[src/rtl/pipe_pkg.sv]
`default_nettype none
// ============================================================================
// Module      : pipe_pkg
// Description : Shared types and constants for the pipeline hazard controller:
//               controller state encoding, NOP instruction word and the
//               hard-wired zero register index.
// Revision    : 1.0 - initial release
// ============================================================================
package pipe_pkg;

    // Hazard controller states
    typedef enum logic [1:0] {
        ST_RUN     = 2'd0,
        ST_FLUSH   = 2'd1,
        ST_MC_WAIT = 2'd2
    } state_t;

    // Canonical NOP (addi x0, x0, 0) injected by flush/bubble logic downstream
    localparam logic [31:0] c_nop = 32'h0000_0013;

    // Register x0 is hard-wired to zero and is never a forwarding source
    localparam int unsigned c_reg_zero = 0;

endpackage
`default_nettype wire

[src/rtl/fwd_mux.sv]
`default_nettype none
// ============================================================================
// Module      : fwd_mux
// Description : Single-operand forwarding selector. Picks the MEM-stage ALU
//               result, then the WB-stage write data, then the register-file
//               value. Register x0 is never forwarded.
// Revision    : 1.0 - initial release
// ============================================================================
module fwd_mux
    import pipe_pkg::*;
#(
    parameter int XLEN = 32,
    parameter int RAW  = 5
) (
    input  logic [RAW-1:0]  rs,
    input  logic [XLEN-1:0] rf_data,
    input  logic [RAW-1:0]  mem_rd,
    input  logic            mem_reg_write,
    input  logic [XLEN-1:0] mem_alu_out,
    input  logic [RAW-1:0]  wb_rd,
    input  logic            wb_reg_write,
    input  logic [XLEN-1:0] wb_data,
    output logic [XLEN-1:0] fwd_out
);

    localparam logic [RAW-1:0] c_r0 = RAW'(c_reg_zero);

    logic w_hit_mem;
    logic w_hit_wb;

    assign w_hit_mem = mem_reg_write && (mem_rd != c_r0) && (mem_rd == rs);
    assign w_hit_wb  = wb_reg_write  && (wb_rd  != c_r0) && (wb_rd  == rs);

    // Youngest producer wins: MEM result is newer than WB data
    always_comb begin
        fwd_out = rf_data;
        if (w_hit_mem) begin
            fwd_out = mem_alu_out;
        end else if (w_hit_wb) begin
            fwd_out = wb_data;
        end
    end

endmodule
`default_nettype wire

[src/rtl/pipe_hazard_ctrl.sv]
`default_nettype none
// ============================================================================
// Module      : pipe_hazard_ctrl
// Description : Five-stage pipeline hazard controller. Provides zero-latency
//               operand forwarding, load-use stall insertion, taken-branch
//               flush sequencing, multi-cycle unit launch/wait/abort control
//               and saturating stall/flush performance counters.
// Revision    : 1.0 - initial release
// ============================================================================
module pipe_hazard_ctrl
    import pipe_pkg::*;
#(
    parameter int XLEN         = 32,
    parameter int RAW          = 5,
    parameter int FLUSH_CYCLES = 1,
    parameter int CNT_W        = 16
) (
    input  logic             clk,
    input  logic             rst,
    input  logic [RAW-1:0]   id_rs1,
    input  logic [RAW-1:0]   id_rs2,
    input  logic             id_use_rs1,
    input  logic             id_use_rs2,
    input  logic             id_mc_start,
    input  logic [RAW-1:0]   ex_rs1,
    input  logic [RAW-1:0]   ex_rs2,
    input  logic [RAW-1:0]   ex_rd,
    input  logic             ex_reg_write,
    input  logic             ex_mem_read,
    input  logic [XLEN-1:0]  ex_rd1,
    input  logic [XLEN-1:0]  ex_rd2,
    input  logic             ex_branch_taken,
    input  logic [RAW-1:0]   mem_rd,
    input  logic             mem_reg_write,
    input  logic [XLEN-1:0]  mem_alu_out,
    input  logic [RAW-1:0]   wb_rd,
    input  logic             wb_reg_write,
    input  logic [XLEN-1:0]  wb_data,
    input  logic             mc_done,
    output logic [XLEN-1:0]  fwd_a,
    output logic [XLEN-1:0]  fwd_b,
    output logic             pc_stall,
    output logic             if_id_stall,
    output logic             id_ex_bubble,
    output logic             if_id_flush,
    output logic             mc_go,
    output logic             mc_abort,
    output logic [CNT_W-1:0] stall_cnt,
    output logic [CNT_W-1:0] flush_cnt
);

    // Flush length is clamped to the 1..3 range the 2-bit counter supports
    localparam int          c_flush_len  = (FLUSH_CYCLES < 1) ? 1 :
                                           (FLUSH_CYCLES > 3) ? 3 : FLUSH_CYCLES;
    localparam logic [1:0]  c_flush_load = 2'(c_flush_len - 1);
    localparam logic [RAW-1:0] c_r0      = RAW'(c_reg_zero);

    // A load's write enable is implied by ex_mem_read; this input is
    // deliberately not part of the hazard equation.
    logic w_unused_ok;
    assign w_unused_ok = ex_reg_write;

    // ------------------------------------------------------------------
    // Forwarding
    // ------------------------------------------------------------------
    fwd_mux #(.XLEN(XLEN), .RAW(RAW)) u_fwd_a (
        .rs            (ex_rs1),
        .rf_data       (ex_rd1),
        .mem_rd        (mem_rd),
        .mem_reg_write (mem_reg_write),
        .mem_alu_out   (mem_alu_out),
        .wb_rd         (wb_rd),
        .wb_reg_write  (wb_reg_write),
        .wb_data       (wb_data),
        .fwd_out       (fwd_a)
    );

    fwd_mux #(.XLEN(XLEN), .RAW(RAW)) u_fwd_b (
        .rs            (ex_rs2),
        .rf_data       (ex_rd2),
        .mem_rd        (mem_rd),
        .mem_reg_write (mem_reg_write),
        .mem_alu_out   (mem_alu_out),
        .wb_rd         (wb_rd),
        .wb_reg_write  (wb_reg_write),
        .wb_data       (wb_data),
        .fwd_out       (fwd_b)
    );

    // ------------------------------------------------------------------
    // Hazard control FSM
    // ------------------------------------------------------------------
    state_t           state_q, state_d;
    logic [1:0]       cnt_q, cnt_d;
    logic             mc_go_q, mc_go_d;
    logic             mc_abort_q, mc_abort_d;
    logic [CNT_W-1:0] stall_cnt_q, stall_cnt_d;
    logic [CNT_W-1:0] flush_cnt_q, flush_cnt_d;

    logic w_load_use;
    logic w_stall;
    logic w_bubble;
    logic w_flush;
    logic w_br_accept;

    assign w_load_use = ex_mem_read && (ex_rd != c_r0) &&
                        ((id_use_rs1 && (id_rs1 == ex_rd)) ||
                         (id_use_rs2 && (id_rs2 == ex_rd)));

    // Next-state and control decode; a taken branch always wins
    always_comb begin
        state_d     = state_q;
        cnt_d       = cnt_q;
        mc_go_d     = 1'b0;
        mc_abort_d  = 1'b0;
        w_stall     = 1'b0;
        w_bubble    = 1'b0;
        w_flush     = 1'b0;
        w_br_accept = 1'b0;

        case (state_q)
            ST_RUN: begin
                if (ex_branch_taken) begin
                    w_flush     = 1'b1;
                    w_bubble    = 1'b1;
                    w_br_accept = 1'b1;
                end else if (w_load_use) begin
                    w_stall  = 1'b1;
                    w_bubble = 1'b1;
                end else if (id_mc_start) begin
                    mc_go_d = 1'b1;
                    state_d = ST_MC_WAIT;
                end
            end

            ST_FLUSH: begin
                w_flush  = 1'b1;
                w_bubble = 1'b1;
                if (ex_branch_taken) begin
                    w_br_accept = 1'b1;
                end else if (cnt_q <= 2'd1) begin
                    cnt_d   = 2'd0;
                    state_d = ST_RUN;
                end else begin
                    cnt_d = cnt_q - 2'd1;
                end
            end

            ST_MC_WAIT: begin
                if (ex_branch_taken) begin
                    // Cancel the unit; any coincident mc_done is dropped
                    mc_abort_d  = 1'b1;
                    w_flush     = 1'b1;
                    w_bubble    = 1'b1;
                    w_br_accept = 1'b1;
                end else if (mc_done) begin
                    state_d = ST_RUN;
                end else begin
                    w_stall  = 1'b1;
                    w_bubble = 1'b1;
                end
            end

            default: begin
                state_d = ST_RUN;
                cnt_d   = 2'd0;
            end
        endcase

        // Every accepted branch (re)starts the flush sequence
        if (w_br_accept) begin
            cnt_d   = c_flush_load;
            state_d = (c_flush_load != 2'd0) ? ST_FLUSH : ST_RUN;
        end
    end

    // Saturating performance counters
    always_comb begin
        stall_cnt_d = stall_cnt_q;
        flush_cnt_d = flush_cnt_q;
        if (w_stall && (stall_cnt_q != {CNT_W{1'b1}})) begin
            stall_cnt_d = stall_cnt_q + CNT_W'(1);
        end
        if (w_br_accept && (flush_cnt_q != {CNT_W{1'b1}})) begin
            flush_cnt_d = flush_cnt_q + CNT_W'(1);
        end
    end

    // State, flush counter, pulses and counters; reset abandons any operation
    always_ff @(posedge clk or posedge rst) begin
        if (rst) begin
            state_q     <= ST_RUN;
            cnt_q       <= 2'd0;
            mc_go_q     <= 1'b0;
            mc_abort_q  <= 1'b0;
            stall_cnt_q <= '0;
            flush_cnt_q <= '0;
        end else begin
            state_q     <= state_d;
            cnt_q       <= cnt_d;
            mc_go_q     <= mc_go_d;
            mc_abort_q  <= mc_abort_d;
            stall_cnt_q <= stall_cnt_d;
            flush_cnt_q <= flush_cnt_d;
        end
    end

    // Pipeline controls are forced low while reset is held
    assign pc_stall     = w_stall  & ~rst;
    assign if_id_stall  = w_stall  & ~rst;
    assign id_ex_bubble = w_bubble & ~rst;
    assign if_id_flush  = w_flush  & ~rst;
    assign mc_go        = mc_go_q;
    assign mc_abort     = mc_abort_q;
    assign stall_cnt    = stall_cnt_q;
    assign flush_cnt    = flush_cnt_q;

endmodule
`default_nettype wire

[config.mk]
export PLATFORM = asap7
export DESIGN_NAME = pipe_hazard_ctrl
export DESIGN_NICKNAME = d
export VERILOG_FILES = /design/src/rtl/pipe_pkg.sv /design/src/rtl/fwd_mux.sv /design/src/rtl/pipe_hazard_ctrl.sv
export SDC_FILE = /design/constraint.sdc
export NUM_CORES = 1
export LEC_CHECK = 0
export ABC_AREA = 1
export CAP_MARGIN = 20
export CORE_MARGIN = 1
export CORE_UTILIZATION = 49
export CORNER = TC
export CTS_BUF_LIST = BUFx8_ASAP7_75t_R
export DETAILED_ROUTE_END_ITERATION = 8
export DONT_BUFFER_PORTS = 1
export GPL_TIMING_DRIVEN = 1
export PLACE_DENSITY_LB_ADDON = 0.25
export SLEW_MARGIN = 20
export SYNTH_ARGS = -nofsm -noshare
export SYNTH_HDL_FRONTEND = slang
export SYNTH_SLANG_ARGS = --single-unit
[constraint.sdc]
# times in ps, capacitances in fF
create_clock -name clk -period 535 [get_ports clk]
set_input_delay 107 -clock clk [delete_from_list [all_inputs] [get_ports clk]]
set_output_delay 107 -clock clk [all_outputs]
set_load 1 [all_outputs]
; Yosys cells after proc, flatten, opt, wreduce, memory -nomap -nowiden
; Index checks and enable logic that the tools add are counted.
[classes]
magnitude_cmp = 1
n_div = 0
shift = 0
addsub = 3
reduce_logical = 21
mul = 0
muxes = 33
bitwise_logic = 4
eq_ne = 18
[ops]
columns = op, count
row1 = two-way mux 32 bit, 4
row2 = "adder 16 x 1 -> 16 bit, second input constant", 2
row3 = "!= test 16 bit, second input constant", 2
row4 = == test 5 bit, 6
row5 = two-way mux 2 bit, 11
row6 = "!= test 3 bit, second input constant", 7
row7 = nonzero test 5 bit, 3
row8 = two-way mux 1 bit, 13
row9 = logical AND 1 bit, 12
row10 = AND reduction 7 bit, 1
row11 = case mux 2 bit (3 select lines), 1
row12 = case mux 1 bit (2 select lines), 2
row13 = case mux 2 bit (2 select lines), 1
row14 = AND 1 bit, 3
row15 = case mux 1 bit (3 select lines), 1
row16 = OR reduction 3 bit, 1
row17 = "== test 2 x 1 -> 1 bit, second input constant", 1
row18 = "== test 2 bit, second input constant", 1
row19 = "<= comparator 2 x 1 -> 1 bit, second input constant", 1
row20 = logical NOT 2 bit, 1
row21 = "!= test 2 x 1 -> 1 bit, second input constant", 1
row22 = AND reduction 2 bit, 1
row23 = OR reduction 2 bit, 1
row24 = "subtractor 2 x 1 -> 2 bit, second input constant", 1
row25 = other kinds (2), 2
[word_totals]
mem_count = 0
wordCells = 86
reg_bits = 38
mem_bits_rw = 0
mem_bits_ro = 0
input_bits = 174
latchBits = 0
output_inout_bits = 102

; Longest topological paths before layout
; Gate-level depths: netlist of the first run.
[depth]
word_depth = 8
ltp_mapped = 11
depth_no_buf = 10

; Hierarchy
; Synthesis of the first run repeated with hierarchy kept, for this count alone.
[hier_totals]
cells_unflattened = 690
hier_area_um2 = 79.519
[by_module_without_submodules]
columns = mod, instances, seq_area_each_um2, cells_each, area_each_um2
row1 = fwd_mux, 2, 0.000, 206, 20.864
row2 = pipe_hazard_ctrl, 1, 13.268, 278, 37.791

; Worst setup path after synthesis of the first run
; OpenSTA, ideal clock, no wires.
[synth_timing]
path_kind = in2out
from = input id_rs2[0]
to = output pc_stall
path_buffers = 2
path_stages = 10
t_arrival_ps = 312.9
path_slack_ps = 115.1
t_required_ps = 428.0
path_cell_list = XOR2x2 > NOR2x1 > INVx1 > NOR3x1 > OAI21x1 > OAI21x1 > NAND2x1 > BUFx3 > NOR2x1 > BUFx2
[synth_via]
elab_chain_len = 8
[synth_rtl]
columns = element, line_no
row1 = "start, declared", pipe_hazard_ctrl.sv:21  ; input logic [RAW-1:0] id_rs2,
row2 = == test 5 bit, pipe_hazard_ctrl.sv:108  ; (id_use_rs2 && (id_rs2 == ex_rd)));
row3 = logical AND 1 bit, pipe_hazard_ctrl.sv:108
row4 = logical OR 1 bit, pipe_hazard_ctrl.sv:107  ; ((id_use_rs1 && (id_rs1 == ex_rd)) ||
row5 = logical AND 1 bit, pipe_hazard_ctrl.sv:106  ; assign w_load_use = ex_mem_read && (ex_rd != c_r0) &&
row6 = two-way mux 1 bit, pipe_hazard_ctrl.sv:127  ; end else if (w_load_use) begin
row7 = two-way mux 1 bit, pipe_hazard_ctrl.sv:123  ; if (ex_branch_taken) begin
row8 = case mux 1 bit (2 select lines), pipe_hazard_ctrl.sv:121  ; case (state_q)
row9 = AND 1 bit, n/a
row10 = "end, declared", pipe_hazard_ctrl.sv:42  ; output logic pc_stall,
; No other way between the ends.

; Worst setup path in the final report of the first run
[layout_timing]
from = input mem_rd[3]
to = output fwd_a[20]
[layout_via]
elab_chain_len = 4
elab_cells_between_ends = 5
cone_classes = eq/ne: 1 / mux: 1 / reduce/logical: 3
[layout_rtl]
columns = element, line_no
row1 = "start, declared", pipe_hazard_ctrl.sv:33  ; input logic [RAW-1:0] mem_rd,
row2 = nonzero test 5 bit, fwd_mux.sv:31  ; assign w_hit_mem = mem_reg_write && (mem_rd != c_r0) && (mem_rd == rs);
row3 = logical AND 1 bit, fwd_mux.sv:31
row4 = logical AND 1 bit *, fwd_mux.sv:31
row5 = two-way mux 32 bit *, fwd_mux.sv:37  ; if (w_hit_mem) begin
row6 = "end, declared", pipe_hazard_ctrl.sv:40  ; output logic [XLEN-1:0] fwd_a,
; Every way passes the cells marked *; elsewhere a longest branch is shown, timed or not.

==> impl_metrics.ini, run 1 <==
[critical_path]
critPathMaxFanout = 27
critPathLaunchType = primary input
rr_worst_depth = 9
cp.required_ps = 428
rr_endpoint = stall_cnt[0]$_DFFE_PP0P_
critPathArrivalTime_ps = 348
critical_path_class = primary input to primary output
r2r_slack_ps = 142
crit_path_end_kind = primary output
r2r_start = stall_cnt[1]$_DFFE_PP0P_

[power]
p_per_area_nw_per_um2 = 3907
peakVddDrop_mv = 1.696
leakage_nw = 56.28

[routing]
vias = 5332
vias_per_cell = 7.510
drtIter0Drc = 67
m3_length_um = 772
wirelength_mm = 1.784
drtPass1Iterations = 4
drc = 0
drtAntennaViolNets = 0
routedWlPerCell_um = 2.513
wl_m4_um = 298
wl_m2_um = 504

[placement]
place_congestion = 0.6120
hpwlAfterDp_mm = 1.484
place_area_sq_um = 73.12
port-buffer-count = 0
place_ws_ps = 86.00

[hold_path]
hold_end = stall_cnt[11]$_DFFE_PP0P_
worstHoldStart = stall_cnt[11]$_DFFE_PP0P_
hold_path_class = flip-flop to flip-flop
whs_path_depth = 1

[floorplan]
start_util_pct = 49.67
die_w_um = 13.99
fp.dieH_um = 13.99
core_area_sq_um = 141.8
ios = 276
fp-row-count = 44
die_area_sq_um = 195.7

[cts]
clkTransAtPathRegs_ps = 15
hold_buffers = 0
cts_resized = 0
cts_tree = built
cts_root_buf = BUFx8
cts_num_sinks = 35
cts_buffers = 5
post-cts-setup-buffer-count = 0
htreeDepth = 2
cts_max_path_buffers = 2
clock_latency_ps = 47

[cells_and_area]
drive_gt1_share_pct = 23.63
design_area_sq_um = 74.08
syn2layout_area_growth_pct = 5.197
diodes = 0
fin_nets = 797

[sta]
fin_ws_ps = 79.74
timing.final.crit_share_pct = 85.10
setup_violations = 0
finClkSkew_ps = 3.053
period_minus_slack_ps = 455.3
hold_violations = 0
rsz0062_at_grt = false
max_freq_mhz = 2197
slew_headroom_pct = 54.40
drv_slew = 0
setup_tns_ps = 0
worst_slew_pin_slew_ps = 145.9

[global_route]
top_usage_layer = M3
grt_max_degree = 36
overflow = 0
grt_pass1_vias = 5243
grt_first_pass_wirelength_mm = 2.655
grt_use_m2_pct = 19.53
track_usage_pct = 10.69
m3_usage_pct = 19.84
grt_use_m4_pct = 7.721

[yosys]
synth_seq_cells = 35
ys_seq_area_share_pct = 18.84
syn_avg_cell_area_sq_um = 0.1170
yosys_warnings = 1
post-synth-top-count-cell = INVx1
yosys-top-cells-area = DFFASRHQNx1 19%, AOI22x1 13%, NAND2x1 11%
syn-cell-area_sq_um = 70.42
synthArstFlopShare_pct = 100.0
synthFlopType = DFFASRHQNx1
yosysUniqueCellTypes = 32
yosysTopAreaCell = DFFASRHQNx1
synthTopCellsByCount = 116 x INVx1, 91 x NAND2x1, 65 x AOI22x1
netlist_instances = 602
synth_top_cell_area_share_pct = 18.84

[flow_run]
max_cap_violations = 0

[run_status]
status = completed
==> worst max path at each step <==
stage                 to       from
3_5_place_dp   fwd_a[14]  mem_rd[3]
3_3_place_gp   fwd_a[22]  mem_rd[3]
4_1_cts        fwd_a[14]  mem_rd[3]
5_1_grt        fwd_a[16]  mem_rd[3]
2_1_floorplan   pc_stall  id_rs2[0]
6_report       fwd_a[20]  mem_rd[3]
==> per-stage QoR <==
stage	total power, mW	utilization (%)	hold slack [ps]	std cells
2_1_floorplan	0.2190	-	59.89	636
4_1_cts	0.2917	52.25	61.96	710
3_5_place_dp	0.2321	51.57	61.95	704
6_report	0.2894	52.25	61.73	710
5_1_grt	0.3009	52.25	62.01	710
3_3_place_gp	0.2293	51.57	61.72	704
==> report_power, final <==
part	internal, mW	switching (mW)	leakage, nW
registers	0.0791	0.0167	5.50
clock network	0.0327	0.0266	1.30
logic	0.0585	0.0758	49.5
total	0.170	0.119	56.3
==> worst max-delay path, cell delays in order <==
cell,delay [ps]
XNOR2x2,26
INVx1,7
OR5x1,43
NOR2x1,55
BUFx6f,50
AOI21x1,21
AOI22x1,23
==> per-layer routing <==
layer	up-vias	part of all wire, %
M6	0	0
M3	489	43
M7	-	0
M2	2715	28
M1	1930	-
M4	198	17
M5	0	12
==> kinds of logic (layout without fill, tap and decap cells) <==
logic type / after synthesis / count (layout) / share of synthesized area, %
buf+inv: 152 / 138 / 11.37
other cells: 1 / 35 / 0.06211
flops: 35 / 35 / 18.84
xor+xnor: 53 / 53 / 12.11
compound gates: 171 / 171 / 30.14
simple gates: 190 / 190 / 27.47
==> sequential cells by signal, summed over array words and instances (netlist names) <==
signal,count
state_q,1
mc_go,1
mc_abort,1
flush_cnt,16
stall_cnt,16
==> layout make-up <==
class / count / area [sq um]
Inverter: 119 / 5.278
Fill cell: 747 / 67.69
Tap cell: 88 / 2.566
Sequential cell: 35 / 13.27
Timing Repair Buffer: 13 / 1.371
Tie cell: 35 / 1.531
Multi-Input combinational cell: 414 / 49.11
Clock buffer: 5 / 0.8748
Clock inverter: 1 / 0.08748
==> layout by cell type, fill, tap and decap left out, types with 7 or more instances in the layout <==
| master | count |
|---|---|
| TIEHIx1 | 35 |
| OA21x2 | 34 |
| XNOR2x2 | 12 |
| NOR2x2 | 7 |
| INVx1 | 114 |
| NAND2x2 | 20 |
| XOR2x2 | 39 |
| AND2x2 | 7 |
| AOI22x1 | 65 |
| DFFASRHQNx1 | 35 |
| NAND2x1 | 91 |
| BUFx3 | 9 |
| NOR2x1 | 33 |
| OR3x1 | 7 |
| AOI21x1 | 38 |
| OAI21x1 | 28 |
Note: power is estimated with default switching activity, not from simulation.
==> run 2, diff against run 1 <==
Settings changed: PLACE_DENSITY set to 0.66, PLACE_DENSITY_LB_ADDON 0.25 to not set.
==> impl_metrics.ini, run 2 (synthesis results as in run 1) <==
[sta]
fin_ws_ps = 81.22
max_freq_mhz = 2204
drv_slew = 0
hold_violations = 0
setup_tns_ps = 0
timing.final.crit_share_pct = 84.82
setup_violations = 0
rsz0062_at_grt = false
worst_slew_pin_slew_ps = 193.7
finClkSkew_ps = 3.011
period_minus_slack_ps = 453.8
slew_headroom_pct = 39.48

[cts]
clkTransAtPathRegs_ps = 16
post-cts-setup-buffer-count = 0
cts_num_sinks = 35
htreeDepth = 2
cts_resized = 0
cts_tree = built
cts_buffers = 5
cts_root_buf = BUFx8
cts_max_path_buffers = 2
clock_latency_ps = 48
hold_buffers = 0

[floorplan]
die_area_sq_um = 195.7
fp.dieH_um = 13.99
fp-row-count = 44
core_area_sq_um = 141.8
start_util_pct = 49.67
die_w_um = 13.99
ios = 276

[routing]
drtAntennaViolNets = 0
vias = 5305
vias_per_cell = 7.504
drtPass1Iterations = 4
drc = 0
drtIter0Drc = 118
wirelength_mm = 1.783
routedWlPerCell_um = 2.522

[placement]
place_ws_ps = 87.64
hpwlAfterDp_mm = 1.458
place_congestion = 0.5938
port-buffer-count = 0

[critical_path]
crit_chain = XOR2x2, OR5x1, NOR2x1, INVx2, NAND2x1, AOI22x1
critPathMaxFanout = 32
cp_slowest_stage_delay_ps = 65
critical_path.top_delay_family = simple AND/OR/NAND/NOR gates
critPathArrivalTime_ps = 347
critical_path_class = primary input to primary output
crit_path_end_kind = primary output
cp.required_ps = 428
crit_buf_inv = 1
slowest_stage = INVx2
critPathLaunchType = primary input

[cells_and_area]
drive_gt1_share_pct = 23.26
mostFrequentLayoutCells = 114 x INVx1, 91 x NAND2x1, 65 x AOI22x1, 39 x XOR2x2, 38 x AOI21x1
syn2layout_area_growth_pct = 4.804
diodes = 0
fin_nets = 793
layout_commonest_cell = INVx1
fill_cells = 752

[hold_path]
hold_path_class = flip-flop to flip-flop

[power]
peakVddDrop_mv = 1.186
leakage_nw = 55.56
p_per_area_nw_per_um2 = 3961

[run_status]
status = completed

[flow_run]
max_cap_violations = 0

[global_route]
track_usage_pct = 10.69
overflow = 0
grt_first_pass_wirelength_mm = 2.663
grt_pass1_vias = 5162
grt_max_degree = 65
run 2: final cells by class:
type	count	area (sq um)	area share, %
clock buffer	5	0.8748	1.185
clock inverter	2	0.1604	0.2173
inverter	119	5.278	7.151
multi-input combinational	414	49.11	66.53
sequential	35	13.27	17.98
tap	88	2.566	3.477
tie	35	1.531	2.074
timing repair buffer	9	1.021	1.383
run 2: routing by layer:
metal,track usage (%),wire length (um)
M3,19.71,767
M5,5.417,190
M4,7.618,293
M6,0,0
M2,20.19,532
M7,0,0
run 2: report_power, final:
| group | switching (mW) | internal (mW) | leakage (nW) | total, mW |
|---|---|---|---|---|
| combinational | 0.0753 | 0.0585 | 48.7 | 0.134 |
| sequential | 0.0167 | 0.0790 | 5.50 | 0.0956 |
| clock | 0.0294 | 0.0335 | 1.37 | 0.0629 |
run 2: final timing paths:
kind	from	cells past startpoint	endpoint	slack (ps)
setup / recovery	ex_rs1[1]	6	fwd_a[29]	81
hold / removal	stall_cnt[11]$_DFFE_PP0P_	1	stall_cnt[11]$_DFFE_PP0P_	62
setup reg to reg	stall_cnt[1]$_DFFE_PP0P_	9	stall_cnt[0]$_DFFE_PP0P_	146
hold reg to reg	stall_cnt[11]$_DFFE_PP0P_	1	stall_cnt[11]$_DFFE_PP0P_	62
max in group asynchronous	rst	2	stall_cnt[8]$_DFFE_PP0P_	422
min in group asynchronous	rst	2	flush_cnt[10]$_DFFE_PP0P_	81
run 2: stage by stage:
step	power [mW]	cells	hold WS (ps)	cell area, sq um	utilization (%)
2_1_floorplan	0.2190	636	59.89	71.91	-
4_1_cts	0.2943	707	62.34	73.80	52.06
5_1_grt	0.3039	707	62.24	73.80	52.06
3_5_place_dp	0.2316	700	62.56	72.77	51.33
3_3_place_gp	0.2293	700	61.64	72.77	51.33
6_report	0.2923	707	62.32	73.80	52.06
==> run 3, diff against run 2 <==
Settings changed: ABC_AREA 1 to 0, PLACE_DENSITY 0.66 to 0.69.
Clock period 535 ps to 410 ps, I/O delays scaled along.
==> impl_metrics.ini, run 3 <==
[routing]
routedWlPerCell_um = 2.727
drtAntennaViolNets = 0
drtIter0Drc = 133
wirelength_mm = 1.658
vias = 5092
vias_per_cell = 8.375
drc = 0
drtPass1Iterations = 3

[yosys]
synthArstFlopShare_pct = 100.0
post-synth-top-count-cell = AND3x1
yosysTopAreaCell = DFFASRHQNx1
ys_seq_area_share_pct = 22.77
synth_top_cell_area_share_pct = 22.77
syn-cell-area_sq_um = 58.26
yosysUniqueCellTypes = 26
synthTopCellsByCount = 127 x AND3x1, 124 x AO21x1, 40 x BUFx2
syn_avg_cell_area_sq_um = 0.1131
yosys_warnings = 1
synthFlopType = DFFASRHQNx1
netlist_instances = 515
synth_seq_cells = 35
yosys-top-cells-area = DFFASRHQNx1 23%, AND3x1 19%, AO21x1 19%

[global_route]
overflow = 0
grt_pass1_vias = 4821
track_usage_pct = 11.30
grt_max_degree = 63
grt_first_pass_wirelength_mm = 2.456

[power]
switching_power_uw = 121.9
p_int_uw = 220.0
combinationalPowerShare_pct = 38.1
leakage_nw = 47.71
clkPwrFrac_pct = 21.6
totalPowerFinal_uw = 341.9
p_per_area_nw_per_um2 = 5538
peakVddDrop_mv = 2.599
seqPwrFrac_pct = 40.3
p_sw_share_pct = 35.66

[sta]
max_freq_mhz = 2639
period_minus_slack_ps = 378.9
hold_violations = 0
setup_tns_ps = 0
slew_headroom_pct = 59.62
finClkSkew_ps = 1.965
rsz0062_at_grt = false
setup_violations = 0
timing.final.crit_share_pct = 92.42
drv_slew = 0
worst_slew_pin_slew_ps = 129.2

[critical_path]
rr_endpoint = flush_cnt[4]$_DFFE_PP0P_
crit_path_end_kind = primary output
cp.required_ps = 328
slowest_stage = BUFx3
crit_path_frequent_cell = AO21x1
critPathArrivalTime_ps = 297
r2r_slack_ps = 58
cp-startpoint = wb_rd[4]
critical_path_class = primary input to primary output
cp-endpoint = fwd_b[13]
cp_slowest_stage_delay_ps = 42
rr_worst_depth = 6
r2r_start = flush_cnt[1]$_DFFE_PP0P_
critPathLaunchType = primary input
critPathMaxFanout = 46
crit_chain = OR4x1, OA21x2, BUFx3, AND3x1, AO21x1, AO21x1

[cts]
cts_root_buf = BUFx8
cts_resized = 0
cts_buffers = 5
cts_tree = built
post-cts-setup-buffer-count = 0
clock_latency_ps = 46
htreeDepth = 2
cts_max_path_buffers = 2
cts_num_sinks = 35
clkTransAtPathRegs_ps = 13
hold_buffers = 0

[cells_and_area]
mostFrequentLayoutCells = 127 x AND3x1, 124 x AO21x1, 38 x INVx1, 38 x XNOR2x2
diodes = 0
fin_nets = 703
syn2layout_area_growth_pct = 5.980
layout_commonest_cell = AND3x1
drive_gt1_share_pct = 15.91
post-route-util_pct = 52.67

[run_status]
status = completed

[floorplan]
fp.dieH_um = 12.90
fp-row-count = 40
die_area_sq_um = 166.5
ios = 276
die_w_um = 12.90
core_area_sq_um = 117.2
start_util_pct = 49.70

[placement]
port-buffer-count = 0
hpwlAfterDp_mm = 1.330
place_congestion = 0.5972

[flow_run]
max_cap_violations = 0

[hold_path]
hold_path_class = primary input to flip-flop
==> run 3: changes by cell type after synthesis, moves of 27 or more <==
cell	change
NAND2x1	-81
AOI21x1	-38
AND3x1	+122
AO21x1	+119
OA21x2	-27
XOR2x2	-39
AOI22x1	-64
INVx1	-79
==> run 3: routing by layer <==
metal  global-route usage (%)  routed length [um]  vias to the layer above
M7                          0                   0                        -
M6                          0                   0                        0
M5                      3.453                 132                        0
M4                      8.153                 342                      155
M3                      22.14                 722                      582
M2                      22.01                 460                     2566
M1                          -                   -                     1789
==> run 3: power by group through the flow <==
stage | Combinational (mW) | Sequential (mW) | Clock [mW]
detailed placement | 0.132 | 0.139 | 0
CTS | 0.132 | 0.138 | 0.0750
global placement | 0.129 | 0.138 | 0
global route | 0.137 | 0.139 | 0.0778
floorplan | 0.119 | 0.135 | 0
finish | 0.130 | 0.138 | 0.0738
==> run 3: how the worst min path moves through the flow <==
stage                                   start                   endpoint  depth (start not counted)
floorplan           flush_cnt[15]$_DFFE_PP0P_  flush_cnt[15]$_DFFE_PP0P_                          1
global placement    stall_cnt[15]$_DFFE_PP0P_  stall_cnt[15]$_DFFE_PP0P_                          1
detailed placement  flush_cnt[15]$_DFFE_PP0P_  flush_cnt[15]$_DFFE_PP0P_                          1
CTS                               id_mc_start            mc_go$_DFF_PP0_                          2
global route                      id_mc_start            mc_go$_DFF_PP0_                          2
finish                            id_mc_start            mc_go$_DFF_PP0_                          2
==> run 3: layout make-up <==
cell class,count,area (sq um)
fill,641,55.48
clock inverter,1,0.04374
tap,80,2.333
multi-input combinational,400,40.12
clock buffer,5,0.8748
timing repair buffer,15,1.954
sequential,35,13.27
inverter,37,1.618
tie,35,1.531
==> run 3: logic make-up after synthesis <==
group           synth area share (%)
xor+xnor                       14.66
buf+inv                        8.283
compound gates                 21.90
simple gates                   32.31
flops                          22.77
other cells                  0.07508
==> run 3: through the flow <==
step                      area [sq um]  hold slack (ps)  worst slack (ps)  cells
final                            61.75            54.57             31.07    608
after global routing             61.75            53.50             24.64    608
after CTS                        61.75            53.73             39.19    608
after detailed placement         60.83            67.65             38.67    602
after global placement           60.83            66.24             40.08    602
after floorplan                  59.75            61.55             41.27    549
==> run 3: critical path, delay by kind of cell <==
kind | cells | cell delay (ps)
AND/OR/NAND/NOR | 2 | 72
AO/OA/AOI/OAI | 3 | 77
buffers and inverters | 1 | 42
